### config.mk
export PLATFORM = asap7
export DESIGN_NAME = mdio_transmitter
export DESIGN_NICKNAME = d
export VERILOG_FILES = /design/src/rtl/mdio_pkg.sv /design/src/rtl/mdio_bit_timer.sv /design/src/rtl/mdio_transmitter.sv
export SDC_FILE = /design/constraint.sdc
export NUM_CORES = 1
export LEC_CHECK = 0
export BUFFER_PORTS_ARGS = -buffer_cell BUFx2_ASAP7_75t_R
export CAP_MARGIN = 10
export CELL_PAD_IN_SITES_DETAIL_PLACEMENT = 0
export CELL_PAD_IN_SITES_GLOBAL_PLACEMENT = 1
export CORE_UTILIZATION = 47
export CORNER = WC
export DETAILED_ROUTE_END_ITERATION = 10
export PLACE_DENSITY_LB_ADDON = 0.1
export REMOVE_ABC_BUFFERS = 1
export SLEW_MARGIN = 20
export SYNTH_ARGS = -nofsm -noshare
export SYNTH_HDL_FRONTEND = slang
export SYNTH_SLANG_ARGS = --single-unit
### constraint.sdc
# times in ps, capacitances in fF
create_clock -name clk -period 740 [get_ports clk]
set_input_delay 148 -clock clk [delete_from_list [all_inputs] [get_ports clk]]
set_output_delay 148 -clock clk [all_outputs]
set_load 1 [all_outputs]
### src/rtl/mdio_pkg.sv
// Shared definitions for the MDIO management-frame transmitter.
package mdio_pkg;

  typedef enum logic [1:0] {
    S_IDLE     = 2'd0,
    S_PREAMBLE = 2'd1,
    S_FRAME    = 2'd2,
    S_DONE     = 2'd3
  } mdio_state_e;

  localparam int FRAME_BITS = 32;
  localparam int CNT_W      = 8;

  localparam int ST_MSB    = 31;
  localparam int ST_LSB    = 30;
  localparam int OP_MSB    = 29;
  localparam int OP_LSB    = 28;
  localparam int PHYAD_MSB = 27;
  localparam int PHYAD_LSB = 23;
  localparam int REGAD_MSB = 22;
  localparam int REGAD_LSB = 18;
  localparam int TA_MSB    = 17;
  localparam int TA_LSB    = 16;
  localparam int DATA_MSB  = 15;
  localparam int DATA_LSB  = 0;

  localparam logic [1:0] OP_WRITE    = 2'b01;
  localparam logic [1:0] OP_READ     = 2'b10;
  localparam logic [1:0] ST_CLAUSE22 = 2'b01;

  // Anything other than OP_READ is sent verbatim and handled as a write.
  function automatic logic is_read_op(input logic [FRAME_BITS-1:0] frame);
    return frame[OP_MSB:OP_LSB] == OP_READ;
  endfunction

endpackage

### src/rtl/mdio_bit_timer.sv
// MDC phase generator and bit down-counter; one bit spans two clk cycles.
module mdio_bit_timer
  import mdio_pkg::*;
(
  input  logic             clk,
  input  logic             rst,
  input  logic             en,
  input  logic             load,
  input  logic [CNT_W-1:0] load_val,
  output logic             mdc,
  output logic [CNT_W-1:0] cnt,
  output logic [CNT_W-1:0] cnt_nxt,
  output logic             bit_end,
  output logic             last_bit
);

  // The phase flop doubles as MDC, so the clock output is registered.
  always_comb begin
    bit_end  = en & mdc;
    last_bit = bit_end && (cnt == '0);
    cnt_nxt  = cnt;
    if (load)
      cnt_nxt = load_val;
    else if (bit_end)
      cnt_nxt = cnt - CNT_W'(1);
  end

  always_ff @(posedge clk or posedge rst) begin
    if (rst) begin
      mdc <= 1'b0;
      cnt <= '0;
    end else begin
      mdc <= en ? ~mdc : 1'b0;
      cnt <= cnt_nxt;
    end
  end

endmodule

### src/rtl/mdio_transmitter.sv
// MDIO station-management initiator: preamble + 32-bit frame out, 16-bit read capture.
//
// state    | meaning
// S_IDLE   | line released, waiting for mdio_start
// S_PREAMBLE | driving PREAMBLE_BITS logic-1 bits
// S_FRAME  | shifting frame bits 31..0; read frames release the line from TA
// S_DONE   | one-cycle end-of-frame strobe; may accept the next frame
module mdio_transmitter
  import mdio_pkg::*;
#(
  parameter int PREAMBLE_BITS = 32
) (
  input  logic                  clk,
  input  logic                  rst,
  input  logic                  mdio_start,
  input  logic [FRAME_BITS-1:0] t_data,
  input  logic                  mdio_in,
  output logic                  mdc,
  output logic                  mdio_out,
  output logic                  mdio_oe,
  output logic [15:0]           rd_data,
  output logic                  data_rdy,
  output logic                  mdio_done,
  output logic                  busy
);

  localparam logic [CNT_W-1:0] PRE_LOAD   = CNT_W'(PREAMBLE_BITS - 1);
  localparam logic [CNT_W-1:0] FRAME_LOAD = CNT_W'(FRAME_BITS - 1);
  localparam logic [CNT_W-1:0] TA_BIT     = CNT_W'(TA_MSB);
  localparam logic [CNT_W-1:0] DATA_BITS  = CNT_W'(DATA_MSB + 1);

  mdio_state_e           state, state_nxt;
  logic [FRAME_BITS-1:0] frame_q;
  logic [15:0]           shreg;
  logic                  is_read;
  logic                  timer_en, load;
  logic [CNT_W-1:0]      load_val;
  logic [CNT_W-1:0]      cnt, cnt_nxt;
  logic                  bit_end, last_bit;
  logic                  accept;

  assign is_read  = is_read_op(frame_q);
  assign timer_en = (state == S_PREAMBLE) || (state == S_FRAME);

  always_comb begin
    state_nxt = state;
    load      = 1'b0;
    load_val  = PRE_LOAD;
    accept    = 1'b0;
    unique case (state)
      S_IDLE: begin
        if (mdio_start) begin
          state_nxt = S_PREAMBLE;
          load      = 1'b1;
          accept    = 1'b1;
        end
      end
      S_PREAMBLE: begin
        if (last_bit) begin
          state_nxt = S_FRAME;
          load      = 1'b1;
          load_val  = FRAME_LOAD;
        end
      end
      S_FRAME: begin
        if (last_bit)
          state_nxt = S_DONE;
      end
      S_DONE: begin
        // Accepting here gives back-to-back frames with no idle bit.
        if (mdio_start) begin
          state_nxt = S_PREAMBLE;
          load      = 1'b1;
          accept    = 1'b1;
        end else begin
          state_nxt = S_IDLE;
        end
      end
      default: state_nxt = S_IDLE;
    endcase
  end

  mdio_bit_timer u_timer (
    .clk      (clk),
    .rst      (rst),
    .en       (timer_en),
    .load     (load),
    .load_val (load_val),
    .mdc      (mdc),
    .cnt      (cnt),
    .cnt_nxt  (cnt_nxt),
    .bit_end  (bit_end),
    .last_bit (last_bit)
  );

  always_ff @(posedge clk or posedge rst) begin
    if (rst) begin
      state     <= S_IDLE;
      frame_q   <= '0;
      shreg     <= '0;
      rd_data   <= '0;
      data_rdy  <= 1'b0;
      mdio_done <= 1'b0;
      busy      <= 1'b0;
      mdio_out  <= 1'b0;
      mdio_oe   <= 1'b0;
    end else begin
      state     <= state_nxt;
      busy      <= (state_nxt != S_IDLE);
      mdio_done <= 1'b0;
      data_rdy  <= 1'b0;

      if (accept) begin
        frame_q <= t_data;
        shreg   <= '0;
      end

      if (state == S_FRAME && bit_end && is_read && cnt < DATA_BITS)
        shreg <= {shreg[14:0], mdio_in};

      if (state == S_FRAME && last_bit) begin
        mdio_done <= 1'b1;
        if (is_read) begin
          rd_data  <= {shreg[14:0], mdio_in};
          data_rdy <= 1'b1;
        end
      end

      // Line outputs follow the next bit, so they only move when MDC falls.
      unique case (state_nxt)
        S_PREAMBLE: begin
          mdio_out <= 1'b1;
          mdio_oe  <= 1'b1;
        end
        S_FRAME: begin
          if (is_read && cnt_nxt <= TA_BIT) begin
            mdio_out <= 1'b0;
            mdio_oe  <= 1'b0;
          end else begin
            mdio_out <= frame_q[cnt_nxt[4:0]];
            mdio_oe  <= 1'b1;
          end
        end
        default: begin
          mdio_out <= 1'b0;
          mdio_oe  <= 1'b0;
        end
      endcase
    end
  end

endmodule

==> results of run 1 <==
-- cells in the mapped netlist, drive strengths merged (2+ instances only) --
library cell  instances  area, um^2
INV                  42       1.939
OR2                   8      0.6998
BUF                  19       1.750
NAND2                55       4.870
XNOR2                 6      0.9769
AO21                 11      0.9623
NOR2                  4      0.4082
OR3                  21       1.837
AOI21                 7      0.8165
AO22                  4      0.5249
AO221                 2      0.2916
OA21                 53       5.409
DFFASRHQN            79       29.95
OR4                   2      0.2041
AND2                 10      0.9331
OAI21                20       2.333
OA211                13       1.516
AND4                  4      0.4082
AND5                  2      0.2333
AND3                  6      0.5249
-- cells by family (layout without fill, tap and decap cells) --
kind of cell	after synthesis	in the layout	share of synthesized area
compound gates	112	112	0.2138
simple gates	114	114	0.1814
buf+inv	61	120	0.06408
xor+xnor	7	7	0.01976
flops	79	79	0.5203
other cells	1	79	0.0007599
-- metal layers --
layer | routed length (um) | vias up | global-route usage
M7 | 0 | - | 0
M6 | 0 | 0 | 0
M5 | 37 | 0 | 0.02951
M4 | 72 | 45 | 0.02190
M3 | 499 | 164 | 0.1536
M2 | 380 | 2062 | 0.1688
M1 | - | 1429 | -
-- worst max-delay path, cell delays in order, from the launching register on --
cell	delay, ps
DFFASRHQNx1_ASAP7_75t_R	135
XNOR2x1_ASAP7_75t_R	69
AND2x2_ASAP7_75t_R	73
OAI21x1_ASAP7_75t_R	45
BUFx2_ASAP7_75t_R	67
NAND2x1_ASAP7_75t_R	20
OA211x2_ASAP7_75t_R	54
OR3x1_ASAP7_75t_R	46
AO221x1_ASAP7_75t_R	43
OA211x2_ASAP7_75t_R	48
-- area by class of cell --
| type | count | area [um^2] |
|---|---|---|
| clock inverter | 1 | 0.08748 |
| clock buffer | 14 | 1.852 |
| tap | 80 | 2.333 |
| tie | 79 | 3.455 |
| fill | 626 | 50.78 |
| sequential | 79 | 29.95 |
| multi-input combinational | 233 | 23.88 |
| inverter | 42 | 1.983 |
| timing repair buffer | 63 | 4.651 |
-- sequential cells by signal, summed over array words and instances (netlist names) --
name,count
shreg,15
rd_data,16
mdio_done,1
u_timer.mdc,1
busy,1
mdio_oe,1
u_timer.cnt,8
data_rdy,1
state,2
mdio_out,1
frame_q,32
-- cells in the final DEF (no fill, tap or decap), drive strengths merged, types with 4 or more instances in the layout --
cell type / instances
DFFASRHQN: 79
TIEHI: 79
BUF: 77
NAND2: 55
OA21: 53
INV: 43
OR3: 21
OAI21: 20
OA211: 13
AO21: 11
AND2: 10
OR2: 8
AOI21: 7
AND3: 6
XNOR2: 6
AND4: 4
AO22: 4
NOR2: 4
-- where the power goes --
part           internal (mW)  switching [mW]
Clock                 0.0371          0.0322
Combinational        0.00209         0.00486
Sequential            0.0720       0.0000890
-- path summary, 6_finish.rpt --
| path | startpoint | end | slack, ps | cells past startpoint |
|---|---|---|---|---|
| min in group asynchronous | rst | state[0] | 95 | 2 |
| max in group asynchronous | rst | frame_q[11] | 497 | 3 |
| setup / recovery | state[1] | mdio_out | 131 | 9 |
| hold / removal | shreg[11] | shreg[12] | 84 | 1 |
| hold reg to reg | shreg[11] | shreg[12] | 84 | 1 |
| setup reg to reg | state[1] | mdio_out | 131 | 9 |
-- through the flow --
step	util	area, um^2	power, mW	std cells	setup WS, ps
floorplan	-	59.22	0.07906	433	-54.08
global placement	0.5567	66.24	0.08190	576	145.5
detailed placement	0.5567	66.24	0.08193	576	138.9
CTS	0.5730	68.18	0.1503	591	133.1
global route	0.5732	68.19	0.1539	591	112.0
finish	0.5732	68.19	0.1491	591	130.8
==> impl_metrics.yaml, run 1 <==
die:
  ios: 58
  design.core.area_um2: 119.0
  dieWidth_um: 13.07
  floorplan.die_area_um2: 170.7
  die_height_um: 13.07
  placement_rows: 40
  floorplan.initialDensity: 0.4838
route:
  finalWirelength_um: 989
  route.vias.total: 3700
  via_per_inst: 6.261
  detail_route.drc_violations: 0
  routedWlPerCell_um: 1.673
  dr_pass1_iterations: 4
  detail-route-antenna-nets: 0
  drt_iter0_markers: 109
grt:
  first_pass_grt_wire_length_um: 1654
  grt_usage: 0.07601
  overflow: 0
  grt_start_max_net_pins: 57
  number_of_global_route_vias_before_repair: 3565
layout:
  insertedDiodeCount: 0
  proportion_of_layout_cells_with_a_drive_suffix_above_1: 0.3464
  syn2layout_area_growth_pct: 18.46
  fin_nets: 543
synthesis:
  synth-seq-cells: 79
  syn_area_cell_um2: 0.1539
  ys_warn_count: 1
  postSynthCellCount: 374
  postSynth.asyncResetShare: 1.000
  mappedNetlistArea_um2: 57.56
  seq_area_frac_synth: 0.5203
  synth_cell_type_count: 36
  dominantRegCellSynth: "DFFASRHQNx1_ASAP7_75t_R"
critical_path:
  crit_fanout: 13
  timing.critical_path.from_type: "flop"
  critical_path_class: "flop to flop"
  worst_ep_required_time_ps: 825
  critPathCaptureType: "flop"
  crit_arrival_ps: 694
clock_network:
  cts-hold-fix-buffers: 0
  max-clock-path-buffers: 2
  cts_buffers: 9
  tritoncts_num_sinks: 79
  cts-htree-levels: 3
  cts_tree: "built"
  clockRootBuffer: "BUFx4_ASAP7_75t_R"
  post_cts_resized: 0
  cts.repair_timing.setup_buffer_count: 0
  clock_latency_reported_for_the_late_side_of_the_worst_skew_pair_ps: 91
  clk_transition_reported_paths_ps: 35
sta:
  fin_tns_setup_ps: 0
  max_slew.worst_pin.slew_ps: 202.3
  timing.final.max_slew_violations: 0
  slew-limit-headroom: 0.3677
  min_period_ps: 609.2
  holdWs_ps: 83.60
  timing_hold_violations_final: 0
  timing.final.crit_share: 0.8233
  report.final.setup_viol: 0
  worst_clock_skew_ps: 6.168
  rsz0062_at_grt: "no"
  fmax_ghz: 1.641
status:
  run_status: "finished clean"
power_and_ir_drop:
  p_per_area_nw_per_um2: 2187
  cellLeakagePower_nw: 777.3
  power.ir.vdd_worst_v: 0.001252
placement:
  place_congestion: 0.5362
  numPortBuffers: 57
  place.detailed.hpwl_um: 732.2
run:
  timing.max_cap.violations: 0
min_path:
  worstHoldPathType: "flop to flop"
(Power assumes the default switching activity.)
==> run 2, diff against run 1 <==
ABC_AREA = 1   (was not set)
CORE_UTILIZATION = 42   (was 47)
clock period = 530 ps   (was 740 ps; I/O delays follow)
==> impl_metrics.yaml, run 2 <==
min_path:
  worstHoldPathType: "input pin to flop"
  worst_hold_path.num_cells: 2
  holdCritStartpoint: "t_data[25]"
  hold-path-endpoint: "frame_q[25]"
synthesis:
  syn_area_cell_um2: 0.1455
  post_synthesis_cell_type_with_the_largest_combined_area: "DFFASRHQNx1_ASAP7_75t_R"
  synth-seq-cells: 79
  postSynthCellCount: 396
  seq_area_frac_synth: 0.5196
  synth_cell_type_count: 26
  mappedNetlistArea_um2: 57.64
  synth_area_leaders: "DFFASRHQNx1_ASAP7_75t_R 52%, AO21x1_ASAP7_75t_R 9.6%, NOR2x1_ASAP7_75t_R 9.4%"
  ys_warn_count: 1
  synth.top_cells.by_count: "79 x DFFASRHQNx1_ASAP7_75t_R, 63 x AO21x1_ASAP7_75t_R, 63 x INVx1_ASAP7_75t_R, 62 x NOR2x1_ASAP7_75t_R, 23 x AOI21x1_ASAP7_75t_R"
  dominantRegCellSynth: "DFFASRHQNx1_ASAP7_75t_R"
  yosysMostFrequentCell: "DFFASRHQNx1_ASAP7_75t_R"
  postSynth.asyncResetShare: 1.000
  synth_top_area_frac: 0.5196
placement:
  place.detailed.hpwl_um: 728.6
  place_congestion: 0.5298
  numPortBuffers: 57
  placed_cells: 629
  dpl-instance-area_um2: 68.76
  dp_worst_setup_slack_ps: -15.90
grt:
  number_of_global_route_vias_before_repair: 3719
  first_pass_grt_wire_length_um: 1720
  overflow: 0
  grt_usage: 0.07011
  grt_start_max_net_pins: 66
layout:
  fillCellCount: 761
  layout.cells.most_common_list: "84 x BUFx2_ASAP7_75t_R, 79 x DFFASRHQNx1_ASAP7_75t_R, 79 x TIEHIx1_ASAP7_75t_R"
  instances_no_fill: 647
  finish.instance_area_um2: 70.77
  flip_flop_count_of_the_largest_register_all_copies_and_words_added: 32
  fin_nets: 592
  max_flop_register: "frame_q"
  most_common_library_cell_in_the_layout_ignoring_fill_and_taps: "BUFx2_ASAP7_75t_R"
  proportion_of_layout_cells_with_a_drive_suffix_above_1: 0.2406
  insertedDiodeCount: 0
  layout_top_registers: "frame_q x32, rd_data x16, shreg x15"
  syn2layout_area_growth_pct: 22.79
critical_path:
  worst_ep_required_time_ps: 595
  critical_path.slowest_cell: "DFFASRHQNx1_ASAP7_75t_R"
  timing.critical_path.buf_inv: 2
  critical_path_class: "flop to flop"
  reg2reg_from: "state[1]"
  r2r_setup_slack_ps: 18
  r2r-end: "mdio_out"
  crit_arrival_ps: 578
  crit_fanout: 4
  timing.critical_path.slowest_cell_delay_ps: 103
  timing.critical_path.from_type: "flop"
  path_delay_family: "simple AND/OR/NAND/NOR gates"
  cp_cell_sequence: "XOR2x2 -> NAND2x2 -> NOR2x1 -> XNOR2x2 -> NOR2x1 -> BUFx2 -> INVx2 -> OAI21x1 -> AOI21x1 -> NOR3x1 -> OAI21x1"
  critPathCaptureType: "flop"
  r2r_cell_count: 11
route:
  detail-route-antenna-nets: 0
  route.vias.total: 3758
  dr_pass1_iterations: 4
  finalWirelength_um: 1001
  detail_route.drc_violations: 0
  via_per_inst: 5.808
  routedWlPerCell_um: 1.547
  drt_iter0_markers: 47
die:
  floorplan.initialDensity: 0.4256
  die_height_um: 13.71
  design.core.area_um2: 135.4
  dieWidth_um: 13.71
  placement_rows: 43
  floorplan.die_area_um2: 188.1
  ios: 58
clock_network:
  clk_transition_reported_paths_ps: 38
  cts_tree: "built"
  clockRootBuffer: "BUFx4_ASAP7_75t_R"
  max-clock-path-buffers: 2
  clock_latency_reported_for_the_late_side_of_the_worst_skew_pair_ps: 94
  cts-htree-levels: 3
  cts-hold-fix-buffers: 0
  tritoncts_num_sinks: 79
  cts_buffers: 9
power_and_ir_drop:
  power.ir.vdd_worst_v: 0.002695
  p_per_area_nw_per_um2: 9106
  cellLeakagePower_nw: 655.4
  p_total_uw: 644.5
sta:
  timing.final.max_slew_violations: 0
  slew-limit-headroom: 0.2619
  worst_clock_skew_ps: 6.092
  fmax_ghz: 1.952
  holdWs_ps: 36.03
  max_slew.worst_pin.slew_ps: 236.2
  timing.final.crit_share: 0.9666
  timing_hold_violations_final: 0
  min_period_ps: 512.3
  rsz0062_at_grt: "no"
  timing.final.ws_setup_ps: 17.70
  report.final.setup_viol: 0
status:
  run_status: "finished clean"
run:
  timing.max_cap.violations: 0
-- run 2: layer usage --
metal  part of all wire  wire [um]  track usage
M7                    0          0            0
M6                    0          0            0
M5                0.037         37      0.03020
M4                0.065         65      0.02664
M3                 0.51        514       0.1426
M2                 0.38        383       0.1447
-- run 2: repair_timing --
item / 4_1_cts / 5_1_grt
setup buffers: 1 / 1
resized for setup: 0 / 2
setup endpoints to repair: 2 / 2
pin swaps: 2 / 1
-- run 2: power by group --
part           total [mW]  switching, mW  internal [mW]
clock network      0.0877         0.0484         0.0393
registers           0.200         0.0290          0.170
logic               0.357          0.200          0.156
-- run 2: worst max-delay path by stage --
stage,startpoint,to,cells past startpoint
after floorplan,state[1],mdio_out,10
after global placement,u_timer.cnt[5],mdio_out,13
after detailed placement,u_timer.cnt[5],mdio_out,13
after CTS,state[1],mdio_out,11
after global routing,state[1],mdio_out,12
final,state[1],mdio_out,11
-- run 2: through the flow --
step,utilization,TNS [ps]
3_3_place_gp,0.5078,-4.898
5_1_grt,0.5226,0
4_1_cts,0.5214,0
3_5_place_dp,0.5078,-15.90
2_1_floorplan,-,-11963
6_report,0.5226,0
-- run 2: area by class of cell --
type	count	area [um^2]	share of cell area
sequential	79	29.95	0.4232
multi-input combinational	231	23.36	0.3300
timing repair buffer	89	6.721	0.09497
tie	79	3.455	0.04883
inverter	67	3.076	0.04347
tap	86	2.508	0.03543
clock buffer	12	1.371	0.01937
clock inverter	4	0.3353	0.004738
-- run 2: cells by family (layout without fill, tap and decap cells) --
family	count (synthesis)	in the layout	share of synthesized area
AOI/OAI and AO/OA	116	116	0.2082
buffers and inverters	85	172	0.07539
other	1	79	0.0007589
and+or+nand+nor	111	111	0.1849
DFF	79	79	0.5196
xor gates and xnor gates	4	4	0.01113
==> run 3, diff against run 2 <==
CORE_UTILIZATION = 30   (was 42)
==> impl_metrics.yaml, run 3 (same netlist as run 2, synthesis figures left out) <==
status:
  run_status: "finished clean"
placement:
  placed_cells: 642
  numPortBuffers: 57
  place_congestion: 0.5424
  dpl-instance-area_um2: 69.12
  place.detailed.hpwl_um: 794.4
power_and_ir_drop:
  p_total_uw: 661.5
  power.ir.vdd_worst_v: 0.002328
  p_per_area_nw_per_um2: 9166
  cellLeakagePower_nw: 665.7
grt:
  grt_usage: 0.05699
  grt_start_max_net_pins: 66
  overflow: 0
  first_pass_grt_wire_length_um: 1785
  number_of_global_route_vias_before_repair: 3669
clock_network:
  clock_latency_reported_for_the_late_side_of_the_worst_skew_pair_ps: 96
  tritoncts_num_sinks: 79
  cts-htree-levels: 3
  cts_tree: "built"
  clockRootBuffer: "BUFx4_ASAP7_75t_R"
  max-clock-path-buffers: 2
  cts-hold-fix-buffers: 0
  clk_transition_reported_paths_ps: 41
  cts_buffers: 9
layout:
  layout_top_registers: "frame_q x32, rd_data x16, shreg x15"
  utilization: 0.3791
  max_flop_register: "frame_q"
  flip_flop_count_of_the_largest_register_all_copies_and_words_added: 32
  proportion_of_layout_cells_with_a_drive_suffix_above_1: 0.2465
  syn2layout_area_growth_pct: 25.22
  instances_no_fill: 666
  fin_nets: 595
  most_common_library_cell_in_the_layout_ignoring_fill_and_taps: "BUFx2_ASAP7_75t_R"
  layout.cells.most_common_list: "81 x BUFx2_ASAP7_75t_R, 79 x DFFASRHQNx1_ASAP7_75t_R, 79 x TIEHIx1_ASAP7_75t_R"
  finish.instance_area_um2: 72.17
  insertedDiodeCount: 0
critical_path:
  crit_fanout: 6
  worst_ep_required_time_ps: 602
  crit_arrival_ps: 592
  timing.critical_path.from_type: "flop"
  critical_path_class: "flop to flop"
  critPathCaptureType: "flop"
die:
  die_height_um: 15.86
  design.core.area_um2: 190.4
  floorplan.initialDensity: 0.3028
  floorplan.die_area_um2: 251.5
  dieWidth_um: 15.86
  placement_rows: 51
  ios: 58
sta:
  timing.final.max_slew_violations: 0
  rsz0062_at_grt: "yes"
  max_slew.worst_pin.slew_ps: 219.2
  min_period_ps: 520.3
  holdWs_ps: 34.52
  report.final.setup_viol: 0
  timing_hold_violations_final: 0
  slew-limit-headroom: 0.3149
  worst_clock_skew_ps: 6.483
  fmax_ghz: 1.922
  timing.final.crit_share: 0.9817
route:
  dr_pass1_iterations: 2
  detail_route.drc_violations: 0
  routedWlPerCell_um: 1.661
  route.m3.wl_um: 516
  via_per_inst: 5.664
  detail-route-antenna-nets: 0
  finalWirelength_um: 1106
  m4WireLength_um: 68
  drt_iter0_markers: 54
  route.layer.m2.wl_um: 483
  route.vias.total: 3772
min_path:
  worstHoldPathType: "input pin to flop"
run:
  timing.max_cap.violations: 0
-- run 3: changes by cell type in the layout (fill, tap and decap cells not counted), sizes merged --
cell and delta:
BUF +1, CKINVDC +2
-- run 3: final cells by class --
cell class	count	area (um^2)
Fill cell	999	118.2
Sequential cell	79	29.95
Multi-Input combinational cell	231	23.42
Timing Repair Buffer	92	7.130
Tie cell	79	3.455
Inverter	67	3.091
Tap cell	102	2.974
Clock buffer	10	1.123
Clock inverter	6	1.035
-- run 3: timing repair --
item / 4_1_cts / 5_1_grt
endpoints found under the setup margin: 1 / 2
resized for setup: 2 / 2
setup buffers: 3 / 5
pin swaps: 0 / 7
-- run 3: final timing paths --
path,slack (ps),to,cells after the start,start
setup / recovery,10,mdio_out,13,state[1]
hold / removal,35,frame_q[2],2,t_data[2]
setup reg to reg,10,mdio_out,13,state[1]
hold reg to reg,98,rd_data[5],2,shreg[4]
max in group asynchronous,339,rd_data[14],3,rst
min in group asynchronous,48,frame_q[21],2,rst
-- run 3: where the power goes --
part / leakage [nW] / internal, mW / switching (mW)
combinational: 466 / 0.166 / 0.205
clock: 29.4 / 0.0361 / 0.0544
sequential: 171 / 0.170 / 0.0293
-- run 3: per-stage QoR --
stage / TNS, ps / setup WS [ps]
after floorplan: -11963 / -600.6
after global routing: -11.22 / -10.38
after global placement: 0 / 5.485
after CTS: 0 / 1.029
after detailed placement: -3.906 / -3.906
final: 0 / 9.701
-- run 3: per-layer routing --
layer  share of wire  GRT usage  up-vias
M1                 -          -     1504
M2              0.44     0.1307     2120
M3              0.47     0.1079      113
M4             0.061    0.02322       35
M5             0.033    0.01884        0
M6                 0          0        0
M7                 0          0        -
-- run 3: worst max-delay path, cell delays in order, from the launching register on --
cell and delay [ps]:
DFFASRHQNx1_ASAP7_75t_R 104, XOR2x2_ASAP7_75t_R 70, NAND2x2_ASAP7_75t_R 25, NOR2x2_ASAP7_75t_R 22
AOI21x1_ASAP7_75t_R 29, BUFx6f_ASAP7_75t_R 39, NAND2x2_ASAP7_75t_R 36, INVx5_ASAP7_75t_R 26
BUFx6f_ASAP7_75t_R 33, AOI21x1_ASAP7_75t_R 21, OAI21x1_ASAP7_75t_R 18, AOI21x1_ASAP7_75t_R 23
NOR3x1_ASAP7_75t_R 24, OAI21x1_ASAP7_75t_R 21
